### src/rtl/rv_test_monitor.sv
// Purpose : end-of-test monitor; snoops stores, reg-file writes and retires to give a pass/fail/timeout verdict.
// Latency : verdict outputs registered, visible one cycle after the trigger cycle; counters update every RUN cycle.
// Backpr. : none, purely passive snooper; never stalls the core it watches.
//
// Ports:
//   clk_sys, rst_n            clock, async active-low reset
//   start                     one-cycle pulse, clears and arms the monitor
//   dbus_we/addr/wdata        data-store bus (tohost detection)
//   rf_we/waddr/wdata         register-file write port (gp shadow)
//   ret_valid/ret_pc          retire stream (self-loop detection)
//   done/pass/timeout         sticky verdict flags
//   test_num                  failing test number, 0 on pass or timeout
//   cycle_cnt/retire_cnt      RUN cycles and retired instructions, frozen at verdict
module rv_test_monitor #(
    parameter int                ADDR_W         = 32,
    parameter int                DATA_W         = 32,
    parameter logic [ADDR_W-1:0] TOHOST_ADDR    = 32'h0000_1000,
    parameter bit                EN_TOHOST      = 1'b1,
    parameter bit                EN_LOOP        = 1'b1,
    parameter int                LOOP_LIMIT     = 8,
    parameter int                TIMEOUT_CYCLES = 1000,
    parameter int                CNT_W          = 32
) (
    input  logic              clk_sys,
    input  logic              rst_n,
    input  logic              start,
    input  logic              dbus_we,
    input  logic [ADDR_W-1:0] dbus_addr,
    input  logic [DATA_W-1:0] dbus_wdata,
    input  logic              rf_we,
    input  logic [4:0]        rf_waddr,
    input  logic [DATA_W-1:0] rf_wdata,
    input  logic              ret_valid,
    input  logic [ADDR_W-1:0] ret_pc,
    output logic              done,
    output logic              pass,
    output logic              timeout,
    output logic [DATA_W-1:0] test_num,
    output logic [CNT_W-1:0]  cycle_cnt,
    output logic [CNT_W-1:0]  retire_cnt
);

    localparam int LC_W = $clog2(LOOP_LIMIT + 1);
    localparam logic [LC_W-1:0]   LOOP_MAX = LC_W'(LOOP_LIMIT);
    localparam logic [CNT_W-1:0]  TOUT_AT  = CNT_W'(TIMEOUT_CYCLES - 1);
    localparam logic [DATA_W-1:0] ONE      = DATA_W'(1);

    typedef enum logic [2:0] {
        S_IDLE,
        S_RUN,
        S_PASS,
        S_FAIL,
        S_TOUT
    } state_t;

    state_t             state_q,      state_d;
    logic [CNT_W-1:0]   cycle_cnt_q,  cycle_cnt_d;
    logic [CNT_W-1:0]   retire_cnt_q, retire_cnt_d;
    logic [DATA_W-1:0]  gp_shadow_q,  gp_shadow_d;
    logic [ADDR_W-1:0]  last_pc_q,    last_pc_d;
    logic [LC_W-1:0]    loop_cnt_q,   loop_cnt_d;
    logic               done_q,       done_d;
    logic               pass_q,       pass_d;
    logic               timeout_q,    timeout_d;
    logic [DATA_W-1:0]  test_num_q,   test_num_d;

    logic               gp_wr;
    logic [DATA_W-1:0]  gp_eff;
    logic [LC_W-1:0]    loop_cnt_nxt;
    logic               tohost_hit;
    logic               loop_hit;
    logic               tout_hit;

    always_comb begin
        gp_wr  = rf_we && (rf_waddr == 5'd3);
        // A gp write landing in the same cycle as the final loop retire must be seen.
        gp_eff = gp_wr ? rf_wdata : gp_shadow_q;

        // Saturating at the limit keeps the count sane when loop detection is disabled.
        if (ret_pc == last_pc_q) begin
            loop_cnt_nxt = (loop_cnt_q == LOOP_MAX) ? loop_cnt_q : loop_cnt_q + 1'b1;
        end else begin
            loop_cnt_nxt = LC_W'(1);
        end

        tohost_hit = EN_TOHOST && dbus_we && (dbus_addr == TOHOST_ADDR) && dbus_wdata[0];
        loop_hit   = EN_LOOP && ret_valid && (loop_cnt_nxt == LOOP_MAX);
        tout_hit   = (cycle_cnt_q == TOUT_AT);

        state_d      = state_q;
        cycle_cnt_d  = cycle_cnt_q;
        retire_cnt_d = retire_cnt_q;
        gp_shadow_d  = gp_shadow_q;
        last_pc_d    = last_pc_q;
        loop_cnt_d   = loop_cnt_q;
        done_d       = done_q;
        pass_d       = pass_q;
        timeout_d    = timeout_q;
        test_num_d   = test_num_q;

        if (start) begin
            // start overrides any trigger seen in the same cycle
            state_d      = S_RUN;
            cycle_cnt_d  = '0;
            retire_cnt_d = '0;
            gp_shadow_d  = '0;
            loop_cnt_d   = '0;
            done_d       = 1'b0;
            pass_d       = 1'b0;
            timeout_d    = 1'b0;
            test_num_d   = '0;
        end else begin
            case (state_q)
                S_RUN: begin
                    // The trigger cycle itself is included in both counts.
                    cycle_cnt_d = cycle_cnt_q + 1'b1;
                    if (ret_valid && (retire_cnt_q != '1)) begin
                        retire_cnt_d = retire_cnt_q + 1'b1;
                    end
                    if (gp_wr) begin
                        gp_shadow_d = rf_wdata;
                    end
                    if (ret_valid) begin
                        loop_cnt_d = loop_cnt_nxt;
                        last_pc_d  = ret_pc;
                    end

                    if (tohost_hit) begin
                        done_d = 1'b1;
                        if (dbus_wdata == ONE) begin
                            state_d = S_PASS;
                            pass_d  = 1'b1;
                        end else begin
                            state_d    = S_FAIL;
                            test_num_d = dbus_wdata >> 1;
                        end
                    end else if (loop_hit) begin
                        done_d = 1'b1;
                        if (gp_eff == ONE) begin
                            state_d = S_PASS;
                            pass_d  = 1'b1;
                        end else begin
                            state_d    = S_FAIL;
                            test_num_d = gp_eff >> 1;
                        end
                    end else if (tout_hit) begin
                        state_d   = S_TOUT;
                        done_d    = 1'b1;
                        timeout_d = 1'b1;
                    end
                end
                S_IDLE, S_PASS, S_FAIL, S_TOUT: begin
                    // snooped inputs ignored; verdict and counters hold
                end
                default: begin
                    state_d = S_IDLE;
                end
            endcase
        end
    end

    always_ff @(posedge clk_sys or negedge rst_n) begin
        if (!rst_n) begin
            state_q      <= S_IDLE;
            cycle_cnt_q  <= '0;
            retire_cnt_q <= '0;
            gp_shadow_q  <= '0;
            last_pc_q    <= '0;
            loop_cnt_q   <= '0;
            done_q       <= 1'b0;
            pass_q       <= 1'b0;
            timeout_q    <= 1'b0;
            test_num_q   <= '0;
        end else begin
            state_q      <= state_d;
            cycle_cnt_q  <= cycle_cnt_d;
            retire_cnt_q <= retire_cnt_d;
            gp_shadow_q  <= gp_shadow_d;
            last_pc_q    <= last_pc_d;
            loop_cnt_q   <= loop_cnt_d;
            done_q       <= done_d;
            pass_q       <= pass_d;
            timeout_q    <= timeout_d;
            test_num_q   <= test_num_d;
        end
    end

    assign done       = done_q;
    assign pass       = pass_q;
    assign timeout    = timeout_q;
    assign test_num   = test_num_q;
    assign cycle_cnt  = cycle_cnt_q;
    assign retire_cnt = retire_cnt_q;

endmodule

### config.mk
export PLATFORM = ihp-sg13g2
export DESIGN_NAME = rv_test_monitor
export DESIGN_NICKNAME = d
export VERILOG_FILES = /design/src/rtl/rv_test_monitor.sv
export SDC_FILE = /design/constraint.sdc
export NUM_CORES = 1
export LEC_CHECK = 0
export ABC_AREA = 1
export BUFFER_PORTS_ARGS = -buffer_cell sg13g2_buf_2
export CORE_MARGIN = 18
export CORE_UTILIZATION = 55
export DETAILED_ROUTE_END_ITERATION = 7
export PLACE_DENSITY = 0.89
export SYNTH_ARGS = -nofsm -noshare
export SYNTH_HDL_FRONTEND = slang
export SYNTH_SLANG_ARGS = --single-unit
### constraint.sdc
create_clock -name clk_sys -period 6 [get_ports clk_sys]
set_clock_uncertainty 0.2 [all_clocks]
set_input_delay 1.2 -clock clk_sys [delete_from_list [all_inputs] [get_ports clk_sys]]
set_output_delay 1.2 -clock clk_sys [all_outputs]
set_load 0.01 [all_outputs]
==> results of run 1 <==
==> registers in the layout, indices dropped and copies added, names as in the netlist <==
signal       count
cycle_cnt       32
done             1
gp_shadow_q     32
last_pc_q       32
loop_cnt_q       4
pass             1
retire_cnt      32
state_q          3
test_num        31
timeout          1
==> report_power, final <==
| part | switching (mW) | internal, mW | total [mW] |
|---|---|---|---|
| logic | 0.130 | 0.105 | 0.236 |
| registers | 0.0349 | 1.63 | 1.66 |
| clock network | 0.373 | 0.795 | 1.17 |
==> layer usage <==
metal	GRT usage (%)	wire length, um
Metal4	0.506	1480
Metal2	28.7	19700
Metal3	17.5	16200
Metal5	0	0
==> synthesized netlist by cell type <==
library cell	count	area (um^2)
nor3_1	61	553
nor2_2	1	10.9
and3_1	3	38.1
and2_1	1	9.07
tielo	1	7.26
buf_1	41	298
xor2_1	1	14.5
nor3_2	7	114
a21o_1	2	25.4
a21oi_1	12	109
dfrbpq_1	169	8280
or3_1	2	25.4
xnor2_1	25	363
inv_1	130	708
a221oi_1	2	29.0
or4_1	8	116
nand4_1	30	327
nand2_2	62	675
a22oi_1	40	434
o21ai_1	118	1070
buf_8	3	70.8
buf_4	3	43.5
nor4_1	19	207
nor2b_2	1	12.7
nand2b_1	38	345
nor2b_1	11	99.8
mux2_1	22	399
nand2_1	145	1050
nor2_1	91	660
nand3_1	17	154
==> metrics by stage <==
stage	std cells	hold WS [ns]	cell area [um^2]
final	1407	0.0845	20200
after global placement	1349	0.0725	18700
after global routing	1407	0.103	20200
after CTS	1407	0.0874	20200
after detailed placement	1349	0.0807	18700
after floorplan	1066	0.0657	16300
==> final cells by class <==
cell class              instances  area share (%)
clock buffers                  49            7.44
clock inverters                 9           0.242
inverters                     130            3.50
multi-input cells             719            33.9
flip-flops and latches        169            41.0
tie cells                       1          0.0359
repair buffers                330            14.0
==> worst max-delay path: stages <==
cell and delay (ns):
buf_2 0.06, nor4_1 0.15, nand3_1 0.25, buf_1 0.20, buf_1 0.15, buf_1 0.16, buf_1 0.17, buf_1 0.17
o21ai_1 0.23, nand4_1 0.19, nor4_1 0.15, nand2_1 0.10, inv_1 0.05, a221oi_1 0.07, nand2_1 0.11, buf_1 0.18
buf_1 0.19, buf_1 0.18, buf_1 0.18, nand2_1 0.11, o21ai_1 0.05
==> worst max-delay path by stage <==
stage / endpoint / cells after the start / slack, ns / from
after floorplan: test_num[22] / 16 / 2.78 / rf_waddr[2]
after global placement: test_num[5] / 21 / 1.73 / rf_waddr[2]
after detailed placement: test_num[5] / 21 / 1.54 / rf_waddr[2]
after CTS: test_num[2] / 21 / 1.86 / rf_waddr[2]
after global routing: test_num[2] / 21 / 1.56 / rf_waddr[2]
final: test_num[2] / 21 / 1.73 / rf_waddr[2]
==> cells by family (layout without fill, tap and decap cells) <==
family                    Yosys count  after routing
DFF                               169            169
other                               1              1
and+or+nand+nor                   497            497
buffers and inverters             177            518
muxes                              22             22
AOI/OAI and AO/OA                 174            174
xor gates and xnor gates           26             26
==> impl_results.md, run 1 <==
* # IOs at 238
* Least-Margin Pin Slew at 0.420 ns
* Reg area at 8280 um^2
* Power density over the cells at 152 nW/um^2
* Min-delay src: test_num[29]
* Max_cap viols at 0
* Crit. End Element: flip-flop
* Setup WS pre-CTS at 1.54 ns
* Synth Instances at 1066
* Max Slew Vio Count at 0
* Leakage at 707 nW
* Layout cell share with drive strength beyond 1 at 25.3%
* Largest family of logic cells by synthesized area: simple AND/OR/NAND/NOR gates
* # Post-CTS Setup Buffers at 0
* Cell Area, Synth at 16300 um^2
* Total Wirelength at 37400 um
* H-tree depth at 5
* Crit Path Category: in2reg
* Final Hold Fails at 0
* CP startpoint kind: primary input
* Crit path max fanout at 8
* Most common cell after layout, fill and taps aside: buf_2
* Die H at 208 um
* Congestion Overflow GR at 0
* DRC viols at 0
* XOR/XNOR Fraction of Synth Area at 2.32%
* ANT nets after route at 0
* Final Util at 69.4%
* Tcrit/Tclk final at 71.1%
* Largest net degree at the start of global routing at 17
* Avg Vias per Cell at 6.05
* Clock tree root buffer cell: buf_8
* Worst EP required at 6.04 ns
* DR pass1 iterations at 4
* Post-synthesis compound-gate area fraction at 10.3%
* Setup violators final at 0
* N_taps at 0
* Site Rows at 45
* Maximum VDD drop at 2.95 mV
* Failing checks: max-fanout violations
* Post-synthesis mux area share at 2.46%
* Initial antenna violation count at 0
* CTS resizes at 0
* First-pass GRT wire length at 57500 um
* Cts hold-fix bufs at 0
* Core Box Area at 29100 um^2
* RSZ-0062 raised after global routing: false
* Worst-Skew Late Latency at 0.37 ns
* Longest Clk Path Bufs at 3
* Vias in the first global route at 8643
* Simple-gate share of the synthesized area at 27.1%
* Layout fillers at 1340
* TritonCTS Buffers at 49
* Register area share after synthesis at 50.9%
* R2R Setup Slk at 2.41 ns
* Number of synthesized register bits at 169
* Worst Hold Path EP: test_num[29]
* Detailed-route wire length per cell at 26.6 um
* Via count of the routed design at 8507
* Hold Crit Depth at 2
* Synthesized area per cell at 15.2 um^2
* Worst hold path class: reg2reg
* Worst setup margin at 1.73 ns
* Fmax at 234 MHz
* Max-fanout violation count at 1
* Final setup TNS at 0 ns
* Post-DP HPWL at 28800 um
* Unique masters post-synth at 30
* Area grow syn2layout at 24.4%
* R2R depth at 19
* Ant. Diodes at 0
* Fin nets at 1539
* Reg2reg end: retire_cnt[1]
* Worst reg2reg startpoint: retire_cnt[0]
* Die width at 208 um
* # port buffers at 236
* Initial Util at 55.8%
* Outcome: finished, violations left
* Rel. slew slack at 83.2%
* CTS sink count at 169
* Final worst path period need at 4.27 ns
* CTS tree: built
* Synth Warn # at 1
* Die Area at 43200 um^2
* Total power at 3.07 mW
* Worst Path Arrival at 4.31 ns
* Most frequent cells in the layout: buf_2, dfrbpq_1, nand2_1
* Drt initial violations at 565
* Gpl congestion at 0.515
* Total track usage at 11.4%
* Clock-pin slew on the worst setup and hold paths at 0.02 ns
* Post-synthesis net count at 1205
* Area occupied by multi-input gates at 6850 um^2
Power figures use the tool's default switching activity.
==> run 2: changes to the inputs <==
--- a/config.mk
+++ b/config.mk
@@ -5,7 +5,7 @@
 export SDC_FILE = /design/constraint.sdc
 export NUM_CORES = 1
 export LEC_CHECK = 0
-export ABC_AREA = 1
+export ABC_AREA = 0
 export BUFFER_PORTS_ARGS = -buffer_cell sg13g2_buf_2
 export CORE_MARGIN = 18
 export CORE_UTILIZATION = 55
==> constraint.sdc (replaced) <==
create_clock -name clk_sys -period 4.4 [get_ports clk_sys]
set_clock_uncertainty 0.2 [all_clocks]
set_input_delay 0.88 -clock clk_sys [delete_from_list [all_inputs] [get_ports clk_sys]]
set_output_delay 0.88 -clock clk_sys [all_outputs]
set_load 0.01 [all_outputs]
==> impl_results.md, run 2 <==
* Outcome: finished, violations left
* Failing checks: max-fanout violations
* Total track usage at 10.8% (-0.56 points)
* # Post-CTS Setup Buffers at 0 (unchanged)
* Gpl congestion at 0.529 (+2.6%)
* Congestion Overflow GR at 0 (unchanged)
* Most frequent CP cell: buf_1
* CTS tree: built
* Max-fanout violation count at 1 (unchanged)
* CP top delay family: simple AND/OR/NAND/NOR gates
* Cts hold-fix bufs at 0 (unchanged)
* Area share of the largest cell type after synthesis at 50.5% (-0.44 points)
* Critical path buffer and inverter count at 4 (-7)
* Power density over the cells at 195 nW/um^2 (+28%)
* # IOs at 238 (unchanged)
* Detailed-route wire length per cell at 28.8 um (+8.6%)
* Fin nets at 1378 (-10%)
* DR pass1 iterations at 5 (+1)
* Ant. Diodes at 0 (unchanged)
* Initial antenna violation count at 0 (unchanged)
* Worst hold path class: reg2reg
* Area leader, netlist: dfrbpq_1
* Synth Warn # at 1 (unchanged)
* Final worst path period need at 2.72 ns
* Most frequent cells in the layout: buf_2, dfrbpq_1, nand2_1
* Crit. End Element: flip-flop
* Power share of the clock group at 40.3% (+2.2 points)
* Top sig layer: Metal4
* P_int at 3.31 mW (+31%)
* Routed Metal2 length at 19400 um (-1.4%)
* Top post-synthesis cells by count: dfrbpq_1, nand2_1, mux2_1, nor2_1, a21oi_1
* Crit path max fanout at 8 (unchanged)
* Most common cell after layout, fill and taps aside: buf_2
* Largest net degree at the start of global routing at 17 (unchanged)
* Vias in the first global route at 7978 (-7.7%)
* First-pass GRT wire length at 54500 um (-5.1%)
* H-tree depth at 5 (unchanged)
* Avg Vias per Cell at 6.17 (+2.0%)
* Setup violators final at 0 (unchanged)
* Final Util at 68.7% (-0.65 points)
* Maximum VDD drop at 4.76 mV (+61%)
* Worst EP required at 4.43 ns (-1.61 ns)
* DRC viols at 0 (unchanged)
* Critical Path Max Stage Delay at 0.36 ns (+0.11 ns)
* Post-DP HPWL at 28600 um (-0.68%)
* N_taps at 0 (unchanged)
* CTS resizes at 0 (unchanged)
* Cell Area, Synth at 16400 um^2 (+0.87%)
* Layout fillers at 1317 (-1.7%)
* Final setup TNS at 0 ns (unchanged)
* CTS sink count at 169 (unchanged)
* Rel. slew slack at 83.7% (+0.49 points)
* CP startpoint kind: primary input
* Tcrit/Tclk final at 61.8%
* Site Rows at 45 (unchanged)
* Main synth FF type: dfrbpq_1
* Sw frac at 15.7% (-1.9 points)
* Clock tree root buffer cell: buf_8
* Unique masters post-synth at 32 (+6.7%)
* Initial Util at 55.9% (+0.17 points)
* Share of power burned in registers at 54.9% (+0.7 points)
* Via count of the routed design at 7686 (-9.7%)
* Layout cell share with drive strength beyond 1 at 23.5% (-1.8 points)
* Reg area at 8280 um^2 (unchanged)
* Metal4 wire len at 1440 um (-2.2%)
* Area grow syn2layout at 22.8%
* Leakage at 721 nW (+2.0%)
* Worst-Skew Late Latency at 0.37 ns (about the same)
* Number of synthesized register bits at 169 (unchanged)
* Clock-pin slew on the worst setup and hold paths at 0.03 ns (about the same)
* Max Slew Vio Count at 0 (unchanged)
* Final Hold Fails at 0 (unchanged)
* Synth Instances at 926 (-13%)
* Post-synthesis net count at 1065 (-12%)
* Core Box Area at 29300 um^2 (+0.56%)
* Crit path cell chain: buf_2 > nor4_1 > nand3_1 > nor4_2 > nand2_1 > a221oi_1 > buf_1 > buf_1 > buf_1 > nand2_1 > a21oi_1
* Least-Margin Pin Slew at 0.408 ns (-0.0124 ns)
* Logic gate share of total power at 4.8% (-2.9 points)
* Crit Path Category: in2reg
* Fmax at 367 MHz
* Max_cap viols at 0 (unchanged)
* ANT nets after route at 0 (unchanged)
* Die Area at 43500 um^2 (+0.72%)
* Slowest-stage cell, CP: a221oi_1
* Sw Pwr at 0.615 mW (+14%)
* Most frequent cell after synthesis: dfrbpq_1
* Die H at 209 um (+0.36%)
* Worst Path Arrival at 2.76 ns (-1.55 ns)
* RSZ-0062 raised after global routing: false
* # port buffers at 236 (unchanged)
* Area occupied by multi-input gates at 7420 um^2 (+8.3%)
* TritonCTS Buffers at 49 (unchanged)
* DR WL Metal3 at 15100 um (-6.9%)
* Drt initial violations at 413 (-27%)
* Area contributors post-synth: dfrbpq_1, mux2_1, nand2_1
* Synthesized area per cell at 17.7 um^2 (+16%)
* Register area share after synthesis at 50.5% (-0.44 points)
* Die width at 209 um (+0.36%)
* Longest Clk Path Bufs at 3 (unchanged)
* Total Wirelength at 35900 um (-3.8%)
run 2: cell type report:
cell class	count	share of cell area, %
flip-flops and latches	169	41.1
multi-input cells	674	36.8
repair buffers	320	13.7
clock buffers	49	7.47
inverters	24	0.649
clock inverters	9	0.243
tie cells	1	0.0360
run 2: final timing paths:
path                               start             to  slack (ns)  depth (start not counted)
hold reg to reg                  timeout        timeout        0.09                          2
hold / removal                   timeout        timeout        0.09                          2
setup reg to reg           last_pc_q[18]   test_num[19]        2.10                         10
setup / recovery           dbus_addr[17]   test_num[19]        1.68                         11
max in group asynchronous          rst_n    test_num[4]        2.40                          5
min in group asynchronous          rst_n  cycle_cnt[20]        0.55                          1
run 2: cell families (layout without fill, tap and decap cells):
group	after synthesis	in the layout	share of synthesized area, %
AOI/OAI and AO/OA	91	91	5.26
muxes	95	95	10.5
other	1	1	0.0443
DFF	169	169	50.5
and+or+nand+nor	398	398	21.5
buffers and inverters	82	402	4.21
xor gates and xnor gates	90	90	7.97
run 2: worst reg2reg max path: stages (launching register included):
cell	delay [ns]
dfrbpq_1	0.19
xnor2_1	0.09
nand4_1	0.17
nor4_1	0.30
nand4_1	0.18
a221oi_1	0.37
buf_1	0.19
buf_1	0.15
buf_1	0.18
nand2_1	0.08
a21oi_1	0.09
run 2: per-stage QoR:
stage	cell area [um^2]	setup WS (ns)	instances	power [mW]	hold slack [ns]
floorplan	16400	2.15	926	2.26	0.0755
global placement	18600	1.45	1188	2.35	0.0827
detailed placement	18600	1.35	1188	2.36	0.0840
CTS	20100	1.72	1246	3.94	0.0925
global route	20100	1.43	1246	4.03	0.119
finish	20100	1.68	1246	3.93	0.0881
run 2: power by group through the flow:
stage	logic [mW]	registers, mW	clock network, mW
finish	0.189	2.16	1.58
global route	0.207	2.16	1.66
CTS	0.189	2.16	1.59
detailed placement	0.187	2.17	0
global placement	0.183	2.17	0
floorplan	0.0900	2.17	0
run 2: metal layers:
metal	vias up	track usage (%)
Metal1	3962	-
Metal2	3497	28.1
Metal3	227	16.2
Metal4	0	0.276
Metal5	-	0
==> run 3: changes to the inputs <==
--- a/config.mk
+++ b/config.mk
@@ -8,9 +8,9 @@
 export ABC_AREA = 0
 export BUFFER_PORTS_ARGS = -buffer_cell sg13g2_buf_2
 export CORE_MARGIN = 18
-export CORE_UTILIZATION = 55
+export CORE_UTILIZATION = 49
 export DETAILED_ROUTE_END_ITERATION = 7
-export PLACE_DENSITY = 0.89
+export PLACE_DENSITY = 0.84
 export SYNTH_ARGS = -nofsm -noshare
 export SYNTH_HDL_FRONTEND = slang
 export SYNTH_SLANG_ARGS = --single-unit
==> constraint.sdc (replaced) <==
create_clock -name clk_sys -period 2.45 [get_ports clk_sys]
set_clock_uncertainty 0.2 [all_clocks]
set_input_delay 0.49 -clock clk_sys [delete_from_list [all_inputs] [get_ports clk_sys]]
set_output_delay 0.49 -clock clk_sys [all_outputs]
set_load 0.01 [all_outputs]
==> impl_results.md, run 3 (synthesis gave the netlist of run 2 again) <==
* Outcome: finished, violations left
* Failing checks: max-fanout violations
* Layout fillers at 1663 (+26%)
* Setup violators final at 0 (unchanged)
* Layout cell share with drive strength beyond 1 at 23.7% (+0.23 points)
* DR pass1 iterations at 5 (unchanged)
* Max-fanout violation count at 1 (unchanged)
* Crit path max fanout at 8 (unchanged)
* Ant. Diodes at 0 (unchanged)
* Most common cell after layout, fill and taps aside: buf_2
* Worst hold path class: reg2reg
* TritonCTS Buffers at 49 (unchanged)
* Hold Crit Depth at 2 (unchanged)
* Initial antenna violation count at 0 (unchanged)
* Reg area at 8280 um^2 (unchanged)
* Area grow syn2layout at 23.6%
* CTS tree: built
* Drt initial violations at 353 (-15%)
* R2R depth at 9 (-1)
* Final worst path period need at 2.04 ns
* WHS at 0.0974 ns (+0.00934 ns)
* Clock-pin slew on the worst setup and hold paths at 0.02 ns (about the same)
* Detailed-route wire length per cell at 29.4 um (+1.9%)
* # IOs at 238 (unchanged)
* CTS sink count at 169 (unchanged)
* Fmax at 490 MHz
* # Post-CTS Setup Buffers at 0 (unchanged)
* Die Area at 47900 um^2 (+10%)
* Dpl cell area at 18700 um^2 (+0.67%)
* Die H at 219 um (+4.9%)
* DRC viols at 0 (unchanged)
* Tcrit/Tclk final at 83.3%
* Max Slew Vio Count at 0 (unchanged)
* Area occupied by multi-input gates at 7420 um^2 (unchanged)
* Core Box Area at 33100 um^2 (+13%)
* Via count of the routed design at 7912 (+2.9%)
* Initial Util at 49.5% (-6.4 points)
* Rel. slew slack at 85.8% (+2.1 points)
* Gpl congestion at 0.540 (+2.2%)
* Worst EP required at 2.49 ns (-1.94 ns)
* Final Hold Fails at 0 (unchanged)
* Clock tree root buffer cell: buf_8
* Avg Vias per Cell at 6.28 (+1.9%)
* Fin nets at 1391 (+0.94%)
* Worst-Skew Late Latency at 0.38 ns (about the same)
* Congestion Overflow GR at 0 (unchanged)
* First-pass GRT wire length at 56300 um (+3.3%)
* Largest net degree at the start of global routing at 17 (unchanged)
* Crit. End Element: flip-flop
* Maximum VDD drop at 4.25 mV (-11%)
* # port buffers at 236 (unchanged)
* Leakage at 937 nW (+30%)
* Total Wirelength at 37000 um (+3.0%)
* CP startpoint kind: primary input
* RSZ-0062 raised after global routing: false
* Longest Clk Path Bufs at 3 (unchanged)
* ANT nets after route at 0 (unchanged)
* Power density over the cells at 349 nW/um^2 (+79%)
* CTS resizes at 0 (unchanged)
* Final setup TNS at 0 ns (unchanged)
* Cts hold-fix bufs at 0 (unchanged)
* Most frequent cells in the layout: buf_2, dfrbpq_1, nand2_1
* Crit Path Category: in2reg
* N_taps at 0 (unchanged)
* Vias in the first global route at 7986 (+0.10%)
* Total track usage at 10.1% (-0.71 points)
* Worst Path Arrival at 2.08 ns (-0.68 ns)
* H-tree depth at 5 (unchanged)
* Least-Margin Pin Slew at 0.356 ns (-0.0518 ns)
* Post-route design area at 20300 um^2 (+0.62%)
* Post-DP HPWL at 29800 um (+4.1%)
* Max_cap viols at 0 (unchanged)
* Site Rows at 48 (+6.7%)
* Die width at 219 um (+4.9%)
## run 3: layout make-up
| class | instances | area share [%] |
|---|---|---|
| Inverter | 24 | 0.645 |
| Tie cell | 1 | 0.0358 |
| Timing Repair Buffer | 333 | 14.2 |
| Clock inverter | 9 | 0.242 |
| Multi-Input combinational cell | 674 | 36.6 |
| Sequential cell | 169 | 40.9 |
| Clock buffer | 49 | 7.42 |
## run 3: critical path, stage by stage
cell and delay [ns]:
buf_2 0.06, xnor2_1 0.09, nand4_1 0.19, nor4_1 0.30
nand4_1 0.20, a221oi_1 0.21, buf_1 0.19, buf_1 0.17
nand2_1 0.08, a21oi_1 0.09
## run 3: where the power goes
part           internal, mW  switching, mW
clock network          1.95          0.909
logic                 0.174          0.172
registers              3.83         0.0410
## run 3: worst paths after layout
check	start	end	slack (ns)
worst max-delay path	ret_pc[10]	test_num[3]	0.41
worst min-delay path	test_num[30]	test_num[30]	0.1
worst max register to register	last_pc_q[9]	test_num[3]	0.41
worst min register to register	test_num[30]	test_num[30]	0.1
max in group asynchronous	rst_n	test_num[19]	1.22
min in group asynchronous	rst_n	retire_cnt[17]	0.19
## run 3: stage by stage
step	utilization [%]	std cells	worst slack, ns	power (mW)
4_1_cts	61.2	1259	0.353	7.10
3_5_place_dp	56.5	1201	-0.0173	4.25
2_1_floorplan	-	926	0.588	4.06
3_3_place_gp	56.5	1201	0.00656	4.23
6_report	61.2	1259	0.409	7.08
5_1_grt	61.2	1259	0.218	7.27
## run 3: layer usage
layer	vias to the layer above	wire, um	share of wire [%]	global-route usage (%)
Metal3	263	15400	42	14.8
Metal4	0	1530	4.1	0.138
Metal2	3655	20100	54	26.8
Metal1	3994	-	-	-
Metal5	-	0	0	0
